===== config.mk =====
export PLATFORM = asap7
export DESIGN_NAME = fetch_stage
export DESIGN_NICKNAME = d
export VERILOG_FILES = /design/src/rtl/fetch_stage.sv
export SDC_FILE = /design/constraint.sdc
export NUM_CORES = 1
export LEC_CHECK = 0
export BUFFER_PORTS_ARGS = -buffer_cell BUFx2_ASAP7_75t_R
export CORE_MARGIN = 0.5
export CORE_UTILIZATION = 57
export CORNER = TC
export CTS_CLUSTER_SIZE = 30
export DETAILED_ROUTE_END_ITERATION = 7
export GPL_ROUTABILITY_DRIVEN = 1
export PLACE_DENSITY_LB_ADDON = 0.12
export SYNTH_ARGS = -nofsm -noshare
export SYNTH_HDL_FRONTEND = slang
export SYNTH_SLANG_ARGS = --single-unit
export TNS_END_PERCENT = 100

===== constraint.sdc =====
# times in ps, capacitances in fF
create_clock -name clk -period 590 [get_ports clk]
set_clock_uncertainty 15 [all_clocks]
set_input_delay 59 -clock clk [delete_from_list [all_inputs] [get_ports clk]]
set_output_delay 59 -clock clk [all_outputs]
set_load 0.5 [all_outputs]

===== src/rtl/fetch_stage.sv =====
// Instruction-fetch stage: owns the PC, picks the next PC and fills the IF/ID register.
// BOOT loads the PC from the reset vector. RUN handles redirects, immediate capture, stalls and bubbles.
module fetch_stage #(
  parameter int              ADDR_W    = 8,
  parameter logic [ADDR_W-1:0] RESET_VEC = '0,
  parameter logic [ADDR_W-1:0] INT_VEC   = ADDR_W'(1)
) (
  input  logic              clk,
  input  logic              rst,
  input  logic              PC_Write_En,
  input  logic              IF_ID_Write_En,
  input  logic              Inject_Bubble,
  input  logic              Inject_Int,
  input  logic              Branch_Taken,
  input  logic [ADDR_W-1:0] Branch_Target,
  input  logic              Ret_Taken,
  input  logic [ADDR_W-1:0] Ret_Addr,
  output logic [ADDR_W-1:0] IMem_Addr,
  input  logic [7:0]        IMem_Data,
  output logic [3:0]        IF_ID_Opcode,
  output logic [1:0]        IF_ID_Ra,
  output logic [1:0]        IF_ID_Rb,
  output logic [ADDR_W-1:0] IF_ID_PC_Plus1,
  output logic [7:0]        IF_ID_Imm,
  output logic              IF_ID_Valid,
  output logic [ADDR_W-1:0] Int_Ret_PC
);

  typedef enum logic {BOOT, RUN} state_t;

  state_t            state;
  logic [ADDR_W-1:0] pc;
  logic [ADDR_W-1:0] pc_plus1;
  logic [ADDR_W-1:0] vector_pc;
  logic              redirect;

  assign pc_plus1  = pc + ADDR_W'(1);
  assign vector_pc = ADDR_W'(IMem_Data);
  assign redirect  = Ret_Taken || Branch_Taken || Inject_Int;

  assign IMem_Addr = (state == BOOT) ? RESET_VEC :
                     (Inject_Int     ? INT_VEC : pc);

  // A redirect flushes IF/ID but keeps Imm and PC_Plus1. A lost lower-priority redirect must be re-asserted upstream.
  always_ff @(posedge clk or negedge rst) begin
    if (!rst) begin
      state          <= BOOT;
      pc             <= '0;
      IF_ID_Opcode   <= '0;
      IF_ID_Ra       <= '0;
      IF_ID_Rb       <= '0;
      IF_ID_PC_Plus1 <= '0;
      IF_ID_Imm      <= '0;
      IF_ID_Valid    <= 1'b0;
      Int_Ret_PC     <= '0;
    end else begin
      case (state)
        BOOT: begin
          pc           <= vector_pc;
          IF_ID_Opcode <= '0;
          IF_ID_Ra     <= '0;
          IF_ID_Rb     <= '0;
          IF_ID_Valid  <= 1'b0;
          state        <= RUN;
        end
        RUN: begin
          if (Ret_Taken) begin
            pc <= Ret_Addr;
          end else if (Branch_Taken) begin
            pc <= Branch_Target;
          end else if (Inject_Int) begin
            pc         <= vector_pc;
            Int_Ret_PC <= pc;
          end else if (PC_Write_En) begin
            pc <= pc_plus1;
          end

          // With IF_ID_Write_En low and the PC advancing, this byte is the trailing immediate.
          if (redirect) begin
            IF_ID_Opcode <= '0;
            IF_ID_Ra     <= '0;
            IF_ID_Rb     <= '0;
            IF_ID_Valid  <= 1'b0;
          end else if (!IF_ID_Write_En) begin
            if (PC_Write_En) begin
              IF_ID_Imm <= IMem_Data;
            end
          end else if (Inject_Bubble) begin
            IF_ID_Opcode   <= '0;
            IF_ID_Ra       <= '0;
            IF_ID_Rb       <= '0;
            IF_ID_Valid    <= 1'b0;
            IF_ID_PC_Plus1 <= pc_plus1;
          end else begin
            {IF_ID_Opcode, IF_ID_Ra, IF_ID_Rb} <= IMem_Data;
            IF_ID_PC_Plus1 <= pc_plus1;
            IF_ID_Valid    <= 1'b1;
          end
        end
        default: state <= BOOT;
      endcase
    end
  end

endmodule


==> results.txt, run 1 <==
Outcome: completed
Sequential fraction of the synthesis area: 47.0%
Final ANT Viol Nets: 0
Cts hold-fix bufs: 0
Synth-to-layout area growth: 23.9%
Global route overflow: 0
Ports: 73
Later-pin clock latency in the skew report: 56 ps
Routed WL: 677 um
CP Launch Type: flop
# H-tree levels: 2
Cells after Synth: 242
HPWL Detailed: 518 um
Yosys cell types: 30
Setup TNS: 0 ps
DRC viols: 0
Initial Util: 58.5%
Max Cap Viol: 0
Most used DFF post-synth: DFFASRHQNx1
CTS root buffer: BUFx2
Relative slew slack: 41.0%
CTS buffer count: 5
Die W: 8.71 um
Critical Path Sink Type: output pin
I/O Buffers: 72
RSZ-0062 raised after global routing: no
Fin crit period: 328 ps
Yosys warns: 1
Worst-margin pin slew: 189 ps
Max-slew violations: 0
DR pass1 iterations: 3
Yosys reg bits: 42
FP Rows: 28
Clk sinks: 42
Share of layout cells above drive strength 1: 37.7%
Critical path data arrival time: 254 ps
Most frequent cells in the layout: 78 x BUFx2, 45 x INVx1, 43 x TIEHIx1
Worst Path Required: 516 ps
Most common cell after layout, fill and taps aside: BUFx2
Routed vias/inst: 6.39
Largest net degree at the start of global routing: 43
Post-cts resize count: 0
Power Dens Cells: 4720 nW/um2
Via Count: 2,596
Worst path slowest cell: DFFASRHQNx1
CTS tree: built
Total GRT Usage: 11.3%
Initial DRC Count: 80
Fin util: 72.4%
Synth area leader: DFFASRHQNx1
DIE AREA: 75.9 um2
Clock transition at path regs: 41 ps
Final Hold Fails: 0
Chip Height: 8.71 um
Number of post-CTS setup repair buffers: 0
Core area: 58.0 um2
Leakage power: 28.1 nW
Clk buf depth: 2
Crit-path cells: INVx1 > OA21x2 > BUFx2
Final worst-path cycle share: 55.6%
Avg WL per Cell: 1.67 um
Fmax achieved: 3.05 GHz
Worst Hold Class: in2reg
Ranking of synthesized cells by area: DFFASRHQNx1 47%, INVx1 5.8%, OA21x2 5.7%
Placement Setup Slack: 278 ps
Hold Slack: 3.19 ps
Vias in the first global route: 2,371
# setup viols final: 0
Setup CP Type: reg2out
Setup WS post-layout: 262 ps
Diode count: 0
Routability cong.: 0.521
Mapped cell area: 33.9 um2
Final nets: 381
First-pass GRT wire length: 1090 um
Worst-path fanout max: 10
Top cell type's share of synthesized area: 47.0%
Average cell area after synthesis: 0.140 um2
Worst VDD drop: 1.28 mV
Post-synthesis async set-or-reset flop share: 100%
Max stage delay on crit path: 95 ps
-- state kept, by name (all words and copies together) (netlist names) --
register / count
IF_ID_Imm: 8
IF_ID_Opcode: 4
IF_ID_PC_Plus1: 8
IF_ID_Ra: 2
IF_ID_Rb: 2
IF_ID_Valid: 1
Int_Ret_PC: 8
pc: 8
state: 1
-- routing by layer --
layer	track usage, %	wire length (um)
M7	0	0
M3	20.9	315
M2	27.9	244
M5	4.02	31
M6	0	0
M4	3.25	85
-- worst paths after layout --
| check | cells past startpoint | to | slack [ps] | startpoint |
|---|---|---|---|---|
| min reg2reg | 1 | IF_ID_PC_Plus1[6]$_DFFE_PN0P_ | 40 | IF_ID_PC_Plus1[6]$_DFFE_PN0P_ |
| max | 3 | IMem_Addr[0] | 262 | state$_DFF_PN0_ |
| max in group asynchronous | 1 | pc[0]$_DFFE_PN0P_ | 499 | rst |
| min | 2 | IF_ID_Rb[1]$_DFFE_PN0P_ | 3 | IMem_Data[1] |
| max reg2reg | 4 | IF_ID_Imm[2]$_DFFE_PN0P_ | 271 | state$_DFF_PN0_ |
| min in group asynchronous | 1 | IF_ID_PC_Plus1[4]$_DFFE_PN0P_ | 17 | rst |
-- where the power goes --
| part | internal (mW) | switching [mW] |
|---|---|---|
| Combinational | 0.0312 | 0.0258 |
| Clock | 0.0235 | 0.0278 |
| Sequential | 0.0818 | 0.00789 |
-- area by class of cell --
class	count	area, um2
timing repair buffer	73	5.32
inverter	45	1.97
sequential	42	15.9
clock inverter	1	0.0729
fill	329	16.0
clock buffer	7	0.773
tap	56	1.63
multi-input combinational	139	14.4
tie	43	1.88
-- metrics by stage --
| step | total power, mW | cells | cell area, um2 |
|---|---|---|---|
| finish | 0.198 | 406 | 42.0 |
| global route | 0.204 | 406 | 42.0 |
| CTS | 0.198 | 405 | 41.9 |
| detailed placement | 0.149 | 397 | 41.1 |
| global placement | 0.148 | 397 | 41.1 |
| floorplan | 0.128 | 284 | 35.7 |
-- kinds of logic after synthesis --
| kind of cell | synth area share [%] |
|---|---|
| compound gates | 23.6 |
| xor+xnor | 1.89 |
| buf+inv | 10.3 |
| flops | 47.0 |
| other cells | 0.129 |
| simple gates | 17.0 |
-- synth_stat cells (all sizes together) (4+ instances only) --
master and instances:
OA21 19, AO21 20, OA211 4, INV 45
DFFASRHQN 42, NAND2 13, AND3 9, AO221 9
AO22 10, AND2 9, NOR2 16, BUF 15
OAI21 5, OR2 4, OR3 10
-- worst max-delay path: cells and delay by family, from the launching register on --
kind | cells | cell delay [ps]
flops | 1 | 95
compound gates | 1 | 33
buf+inv | 2 | 70
No activity file was read; power rests on OpenSTA's default activity.
==> run 2: changes to the inputs <==
--- a/config.mk
+++ b/config.mk
@@ -5,9 +5,10 @@
 export SDC_FILE = /design/constraint.sdc
 export NUM_CORES = 1
 export LEC_CHECK = 0
+export ABC_AREA = 1
 export BUFFER_PORTS_ARGS = -buffer_cell BUFx2_ASAP7_75t_R
 export CORE_MARGIN = 0.5
-export CORE_UTILIZATION = 57
+export CORE_UTILIZATION = 49
 export CORNER = TC
 export CTS_CLUSTER_SIZE = 30
 export DETAILED_ROUTE_END_ITERATION = 7
==> constraint.sdc (replaced) <==
# times in ps, capacitances in fF
create_clock -name clk -period 287 [get_ports clk]
set_clock_uncertainty 15 [all_clocks]
set_input_delay 28.7 -clock clk [delete_from_list [all_inputs] [get_ports clk]]
set_output_delay 28.7 -clock clk [all_outputs]
set_load 0.5 [all_outputs]
==> run 2 against run 1 <==
Non-clock buffer count grew 50. Clock power grew 100%. Worst setup slack lost 250 ps. Critical endpoint is now IMem_Addr[6]. Highest routed layer unchanged.
==> results.txt, run 2 <==
Outcome: completed (unchanged)
Clk sinks: 42 (unchanged)
Average cell area after synthesis: 0.130 um2 (was 0.140 um2)
Largest family of logic cells by synthesized area: compound AO/OA/AOI/OAI gates (unchanged)
Fin area: 48.1 um2 (was 42.0 um2)
Power Internal: 0.287 mW (was 0.137 mW)
CP startpoint: state$_DFF_PN0_ (unchanged)
Largest net degree at the start of global routing: 43 (unchanged)
Sequential fraction of the synthesis area: 44.9% (was 47.0%)
Worst Hold Class: in2reg (unchanged)
Worst-margin pin slew: 183 ps (was 189 ps)
Most used DFF post-synth: DFFASRHQNx1 (unchanged)
Min-Delay Path Depth: 4 (was 2)
Top cell type's share of synthesized area: 44.9% (was 47.0%)
Setup WS post-layout: 10.5 ps (was 262 ps)
Fin crit period: 276 ps
Post-synthesis simple-gate area fraction: 17.7% (was 17.0%)
Routed WL: 734 um (was 677 um)
Vias in the first global route: 2,794 (was 2,371)
Crit-path cells: INVx4 > NAND2x2 > BUFx4f > NOR2x1 > BUFx2 (was INVx1 > OA21x2 > BUFx2)
Clk pwr share: 24.2% (was 25.9%)
Worst Path Required: 243 ps (was 516 ps)
DRC viols: 0 (unchanged)
Later-pin clock latency in the skew report: 55 ps (was 56 ps)
Yosys warns: 1 (unchanged)
# H-tree levels: 2 (unchanged)
Yosys cell types: 27 (was 30)
Ranking of synthesized cells by area: DFFASRHQNx1 45%, AO21x1 9.6%, NOR2x1 9.4% (was DFFASRHQNx1 47%, INVx1 5.8%, OA21x2 5.7%)
CTS buffer count: 5 (unchanged)
CP Launch Type: flop (unchanged)
RSZ-0062 raised after global routing: no (unchanged)
Synth area leader: DFFASRHQNx1 (unchanged)
DR pass1 iterations: 4 (was 3)
HPWL Detailed: 547 um (was 518 um)
Critical path data arrival time: 233 ps (was 254 ps)
Most common cell after layout, fill and taps aside: BUFx2 (unchanged)
Final worst-path cycle share: 96.3%
Worst-path fanout max: 8 (was 10)
Setup TNS: 0 ps (unchanged)
Synth-to-layout area growth: 35.5% (was 23.9%)
Initial Util: 50.3% (was 58.5%)
Diode count: 0 (unchanged)
Max Cap Viol: 0 (unchanged)
Total GRT Usage: 10.5% (was 11.3%)
Switching power: 0.140 mW (was 0.0615 mW)
Final nets: 465 (was 381)
First-pass GRT wire length: 1190 um (was 1090 um)
Mapped cell area: 35.5 um2 (was 33.9 um2)
I/O Buffers: 72 (unchanged)
Sw Share: 32.9% (was 31.0%)
Crit path capture: IMem_Addr[6] (was IMem_Addr[0])
Initial DRC Count: 47 (was 80)
# setup viols final: 0 (unchanged)
Most frequent cells in the layout: 118 x BUFx2, 56 x INVx1, 43 x TIEHIx1 (was 78 x BUFx2, 45 x INVx1, 43 x TIEHIx1)
Max stage delay on crit path: 76 ps (was 95 ps)
Via Count: 2,853 (was 2,596)
Worst VDD drop: 2.37 mV (was 1.28 mV)
Post-synthesis async set-or-reset flop share: 100% (unchanged)
Adder-Cell Fraction of Synth Area: 0% (unchanged)
Worst reg-to-reg path cell count: 7 (was 4)
Setup CP Type: reg2out (unchanged)
Global route overflow: 0 (unchanged)
Xor-xnor portion of the synthesized cell area: 1.36% (was 1.89%)
FP Rows: 31 (was 28)
Share of layout cells above drive strength 1: 35.5% (was 37.7%)
CTS root buffer: BUFx2 (unchanged)
Reg2Reg Setup Slack: 11 ps (was 271 ps)
Final ANT Viol Nets: 0 (unchanged)
Clk buf depth: 2 (unchanged)
Clock transition at path regs: 37 ps (was 41 ps)
Routability cong.: 0.551 (was 0.521)
Die W: 9.51 um (was 8.71 um)
Ports: 73 (unchanged)
Fin util: 68.2% (was 72.4%)
Core area: 70.5 um2 (was 58.0 um2)
Chip Height: 9.51 um (was 8.71 um)
DIE AREA: 90.4 um2 (was 75.9 um2)
Avg WL per Cell: 1.48 um (was 1.67 um)
CTS tree: built (unchanged)
Relative slew slack: 42.9% (was 41.0%)
Critical Path Sink Type: output pin (unchanged)
Final Hold Fails: 0 (unchanged)
Fmax achieved: 3.62 GHz
R2R Path Start: pc[0]$_DFFE_PN0P_ (was state$_DFF_PN0_)
Area after DPL: 44.3 um2 (was 41.1 um2)
Most numerous cell in the Yosys netlist: INVx1 (unchanged)
Sequential share of power: 42.4% (was 45.3%)
Cells after Synth: 273 (was 242)
Max-slew violations: 0 (unchanged)
Placement Setup Slack: 20.1 ps (was 278 ps)
Synth top cells by count: 56 x INVx1, 42 x DFFASRHQNx1, 39 x AO21x1 (was 45 x INVx1, 42 x DFFASRHQNx1, 20 x AO21x1)
Routed vias/inst: 5.75 (was 6.39)
Yosys reg bits: 42 (unchanged)
Worst path slowest cell: DFFASRHQNx1 (unchanged)
Comb pwr share: 33.4% (was 28.8%)
Leakage power: 33.0 nW (was 28.1 nW)
Compound-Gate Fraction of Synth Area: 25.5% (was 23.6%)
Power Dens Cells: 8890 nW/um2 (was 4720 nW/um2)
Worst r2r dst: pc[3]$_DFFE_PN0P_ (was IF_ID_Imm[2]$_DFFE_PN0P_)
-- run 2: stage by stage --
| stage | hold WS [ps] | std cells | total power, mW |
|---|---|---|---|
| floorplan | -7.46 | 315 | 0.272 |
| global placement | 44.4 | 448 | 0.320 |
| detailed placement | 44.7 | 448 | 0.321 |
| CTS | 2.25 | 496 | 0.429 |
| global route | 0.790 | 496 | 0.442 |
| finish | 2.05 | 496 | 0.427 |
-- run 2: layout make-up --
class,instances,area [um2]
Multi-Input combinational cell,159,15.8
Fill cell,423,22.5
Sequential cell,42,15.9
Tap cell,62,1.81
Tie cell,43,1.88
Clock buffer,8,0.816
Inverter,59,2.68
Timing Repair Buffer,123,9.16
-- run 2: worst min-delay path by stage --
stage                             endpoint          from  slack, ps
6_report                 pc[4]$_DFFE_PN0P_     Ret_Taken          2
5_1_grt                  pc[1]$_DFFE_PN0P_   Ret_Addr[1]        0.8
4_1_cts                  pc[1]$_DFFE_PN0P_   Ret_Addr[1]          2
3_5_place_dp   IF_ID_Opcode[1]$_DFFE_PN0P_  IMem_Data[5]         45
2_1_floorplan     IF_ID_Imm[0]$_DFFE_PN0P_           rst         -7
3_3_place_gp       IF_ID_Ra[0]$_DFFE_PN0P_  IMem_Data[2]         44
-- run 2: kinds of logic (layout without fill, tap and decap cells) --
logic type | Yosys count | count (layout)
buffers and inverters | 71 | 190
XOR/XNOR | 3 | 3
AND/OR/NAND/NOR | 69 | 69
AO/OA/AOI/OAI | 87 | 87
flip-flops | 42 | 42
other | 1 | 43
-- run 2: critical path, delay by kind of cell (launching register included) --
family                 cells  cell delay (ps)
buffers and inverters      3               64
flip-flops                 1               76
AND/OR/NAND/NOR            2               32
-- run 2: metal layers --
layer	track usage, %	routed length [um]	vias to the layer above
M1	-	-	1140
M2	22.5	259	1495
M3	22.6	382	177
M4	3.18	71	41
M5	2.97	21	0
M6	0	0	0
M7	0	0	-
-- run 2: repair_timing --
action,CTS,global route
hold endpoints to repair,61,0
setup buffers,0,0
hold buffers,40,0
resized for setup,0,1
setup endpoints to repair,0,4
-- run 2: power by group through the flow --
stage | registers [mW] | logic (mW) | clock network (mW)
6_report | 0.181 | 0.143 | 0.103
5_1_grt | 0.183 | 0.151 | 0.108
4_1_cts | 0.181 | 0.143 | 0.104
3_5_place_dp | 0.186 | 0.135 | 0
3_3_place_gp | 0.186 | 0.134 | 0
2_1_floorplan | 0.183 | 0.0883 | 0
==> run 3: changes to the inputs <==
--- a/config.mk
+++ b/config.mk
@@ -8,12 +8,14 @@
 export ABC_AREA = 1
 export BUFFER_PORTS_ARGS = -buffer_cell BUFx2_ASAP7_75t_R
 export CORE_MARGIN = 0.5
-export CORE_UTILIZATION = 49
+export CORE_UTILIZATION = 36
 export CORNER = TC
 export CTS_CLUSTER_SIZE = 30
 export DETAILED_ROUTE_END_ITERATION = 7
 export GPL_ROUTABILITY_DRIVEN = 1
 export PLACE_DENSITY_LB_ADDON = 0.12
+export REMOVE_ABC_BUFFERS = 1
+export SLEW_MARGIN = 10
 export SYNTH_ARGS = -nofsm -noshare
 export SYNTH_HDL_FRONTEND = slang
 export SYNTH_SLANG_ARGS = --single-unit
==> run 3 against run 2 <==
Power is essentially flat. Fmax grew 1.6%. Via count grew 1.4%. Non-clock buffer count grew 2. Die area grew 32%. Global-route usage shrank 2.2 points. Sequential cell count is the same. First-iteration DRC count shrank 49%. Clock power is essentially flat. Largest power group unchanged.
==> results.txt, run 3 (same netlist as run 2, synthesis figures left out) <==
Worst VDD drop: 2.48 mV (was 2.37 mV)
Vias in the first global route: 2,915 (was 2,794)
DIE AREA: 119 um2 (was 90.4 um2)
Clock transition at path regs: 40 ps (was 37 ps)
Clk sinks: 42 (unchanged)
Clk buf depth: 2 (unchanged)
FP Rows: 36 (was 31)
Routability cong.: 0.552 (was 0.551)
First-pass GRT wire length: 1300 um (was 1190 um)
Initial DRC Count: 24 (was 47)
Leakage power: 33.3 nW (was 33.0 nW)
CTS buffer count: 5 (unchanged)
Setup CP Type: reg2reg (was reg2out)
Largest net degree at the start of global routing: 43 (unchanged)
Share of layout cells above drive strength 1: 35.8% (was 35.5%)
Dpl cells: 459 (was 448)
Fin util: 50.5% (was 68.2%)
Worst Hold Class: in2reg (unchanged)
DR pass1 iterations: 3 (was 4)
Max Cap Viol: 0 (unchanged)
Min-Delay Startpoint: Ret_Addr[1] (was Ret_Taken)
Fin crit period: 272 ps (was 276 ps)
Total GRT Usage: 8.29% (was 10.5%)
CP Launch Type: flop (unchanged)
# H-tree levels: 2 (unchanged)
HPWL Detailed: 569 um (was 547 um)
Critical path's most frequent cell: INVx4
Chip Height: 10.9 um (was 9.51 um)
Final Hold Fails: 0 (unchanged)
Max-slew violations: 0 (unchanged)
Fmax achieved: 3.68 GHz (was 3.62 GHz)
Layout Cells excl Fill: 508 (was 496)
CTS tree: built (unchanged)
Final ANT Viol Nets: 0 (unchanged)
# setup viols final: 0 (unchanged)
Worst-margin pin slew: 195 ps (was 183 ps)
Area after DPL: 44.7 um2 (was 44.3 um2)
Avg WL per Cell: 1.52 um (was 1.48 um)
Fin area: 48.5 um2 (was 48.1 um2)
Hold Slack: 1.50 ps (was 2.05 ps)
Total power: 0.427 mW (about the same)
Placement Setup Slack: 22.4 ps (was 20.1 ps)
Setup TNS: 0 ps (unchanged)
Diode count: 0 (unchanged)
Setup WS post-layout: 14.9 ps (was 10.5 ps)
Via Count: 2,893 (was 2,853)
R2R Path Start: state$_DFF_PN0_ (was pc[0]$_DFFE_PN0P_)
Max stage delay on crit path: 78 ps (was 76 ps)
Worst-path fanout max: 11 (was 8)
Routed vias/inst: 5.69 (was 5.75)
Critical Path Sink Type: flop (was output pin)
Crit-path cells: INVx4 > NAND2x2 > INVx4 > AND3x2 > BUFx3 > AO32x1 > BUFx2 (was INVx4 > NAND2x2 > BUFx4f > NOR2x1 > BUFx2)
Die W: 10.9 um (was 9.51 um)
Final nets: 467 (was 465)
Critical path data arrival time: 296 ps (was 233 ps)
Later-pin clock latency in the skew report: 55 ps (about the same)
I/O Buffers: 72 (unchanged)
CTS root buffer: BUFx2 (unchanged)
Ports: 73 (unchanged)
RSZ-0062 raised after global routing: no (unchanged)
Worst Path Required: 311 ps (was 243 ps)
Global route overflow: 0 (unchanged)
Initial Util: 36.9% (was 50.3%)
Fill cell count: 572 (was 423)
CP startpoint: state$_DFF_PN0_ (unchanged)
Most common cell after layout, fill and taps aside: BUFx2 (unchanged)
Synth-to-layout area growth: 36.9% (was 35.5%)
Routed WL: 772 um (was 734 um)
Outcome: completed (unchanged)
Final worst-path cycle share: 94.8% (was 96.3%)
Relative slew slack: 39.0% (was 42.9%)
DRC viols: 0 (unchanged)
Most frequent cells in the layout: 119 x BUFx2, 56 x INVx1, 43 x TIEHIx1 (was 118 x BUFx2, 56 x INVx1, 43 x TIEHIx1)
Worst path slowest cell: DFFASRHQNx1 (unchanged)
Power Dens Cells: 8800 nW/um2 (was 8890 nW/um2)
Core area: 96.1 um2 (was 70.5 um2)
[run 3: cell count changes in the layout (fill, tap and decap cells not counted)]
cell    previous run  this run
BUFx3             10        11
BUFx6f             0         1
BUFx4f             1         0
BUFx2            118       119
[run 3: routing by layer]
layer / global-route usage, % / part of all wire, % / up-vias / wire (um)
M1: - / - / 1144 / -
M2: 19.4 / 42 / 1558 / 324
M3: 16.6 / 48 / 150 / 370
M4: 2.83 / 7.3 / 41 / 56
M5: 1.79 / 2.7 / 0 / 21
M6: 0 / 0 / 0 / 0
M7: 0 / 0 / - / 0
[run 3: final cells by class]
type,count,area [um2],share of cell area [%]
inverter,59,2.68,5.53
tie,43,1.88,3.88
clock buffer,8,0.816,1.68
tap,72,2.10,4.33
timing repair buffer,125,9.35,19.3
multi-input combinational,159,15.8,32.5
sequential,42,15.9,32.8
[run 3: power by group]
group	total, mW	internal (mW)	switching, mW	leakage [nW]
Sequential	0.181	0.166	0.0151	6.95
Combinational	0.143	0.0737	0.0693	25.4
Clock	0.103	0.0473	0.0553	0.955
Total	0.427	0.287	0.140	33.3
[run 3: final timing paths]
check | endpoint | slack, ps | cells past startpoint
max reg2reg | IF_ID_Opcode[1]$_DFFE_PN0P_ | 15 | 7
max | IF_ID_Opcode[1]$_DFFE_PN0P_ | 15 | 7
min reg2reg | IF_ID_PC_Plus1[2]$_DFFE_PN0P_ | 52 | 2
max in group asynchronous | IF_ID_Imm[4]$_DFFE_PN0P_ | 210 | 2
min | pc[1]$_DFFE_PN0P_ | 2 | 5
min in group asynchronous | Int_Ret_PC[1]$_DFFE_PN0P_ | 2 | 2
[run 3: what timing repair did]
| item | 4_1_cts | 5_1_grt |
|---|---|---|
| endpoints found under the setup margin | 0 | 6 |
| hold buffers | 41 | 0 |
| setup buffers | 0 | 0 |
| gates resized for setup | 0 | 2 |
| endpoints found under the hold margin | 64 | 0 |
[run 3: critical path: cells and delay by family (launching register included)]
| kind | cells | cell delay, ps |
|---|---|---|
| simple gates | 2 | 53 |
| compound gates | 1 | 28 |
| flops | 1 | 78 |
| buf+inv | 4 | 80 |
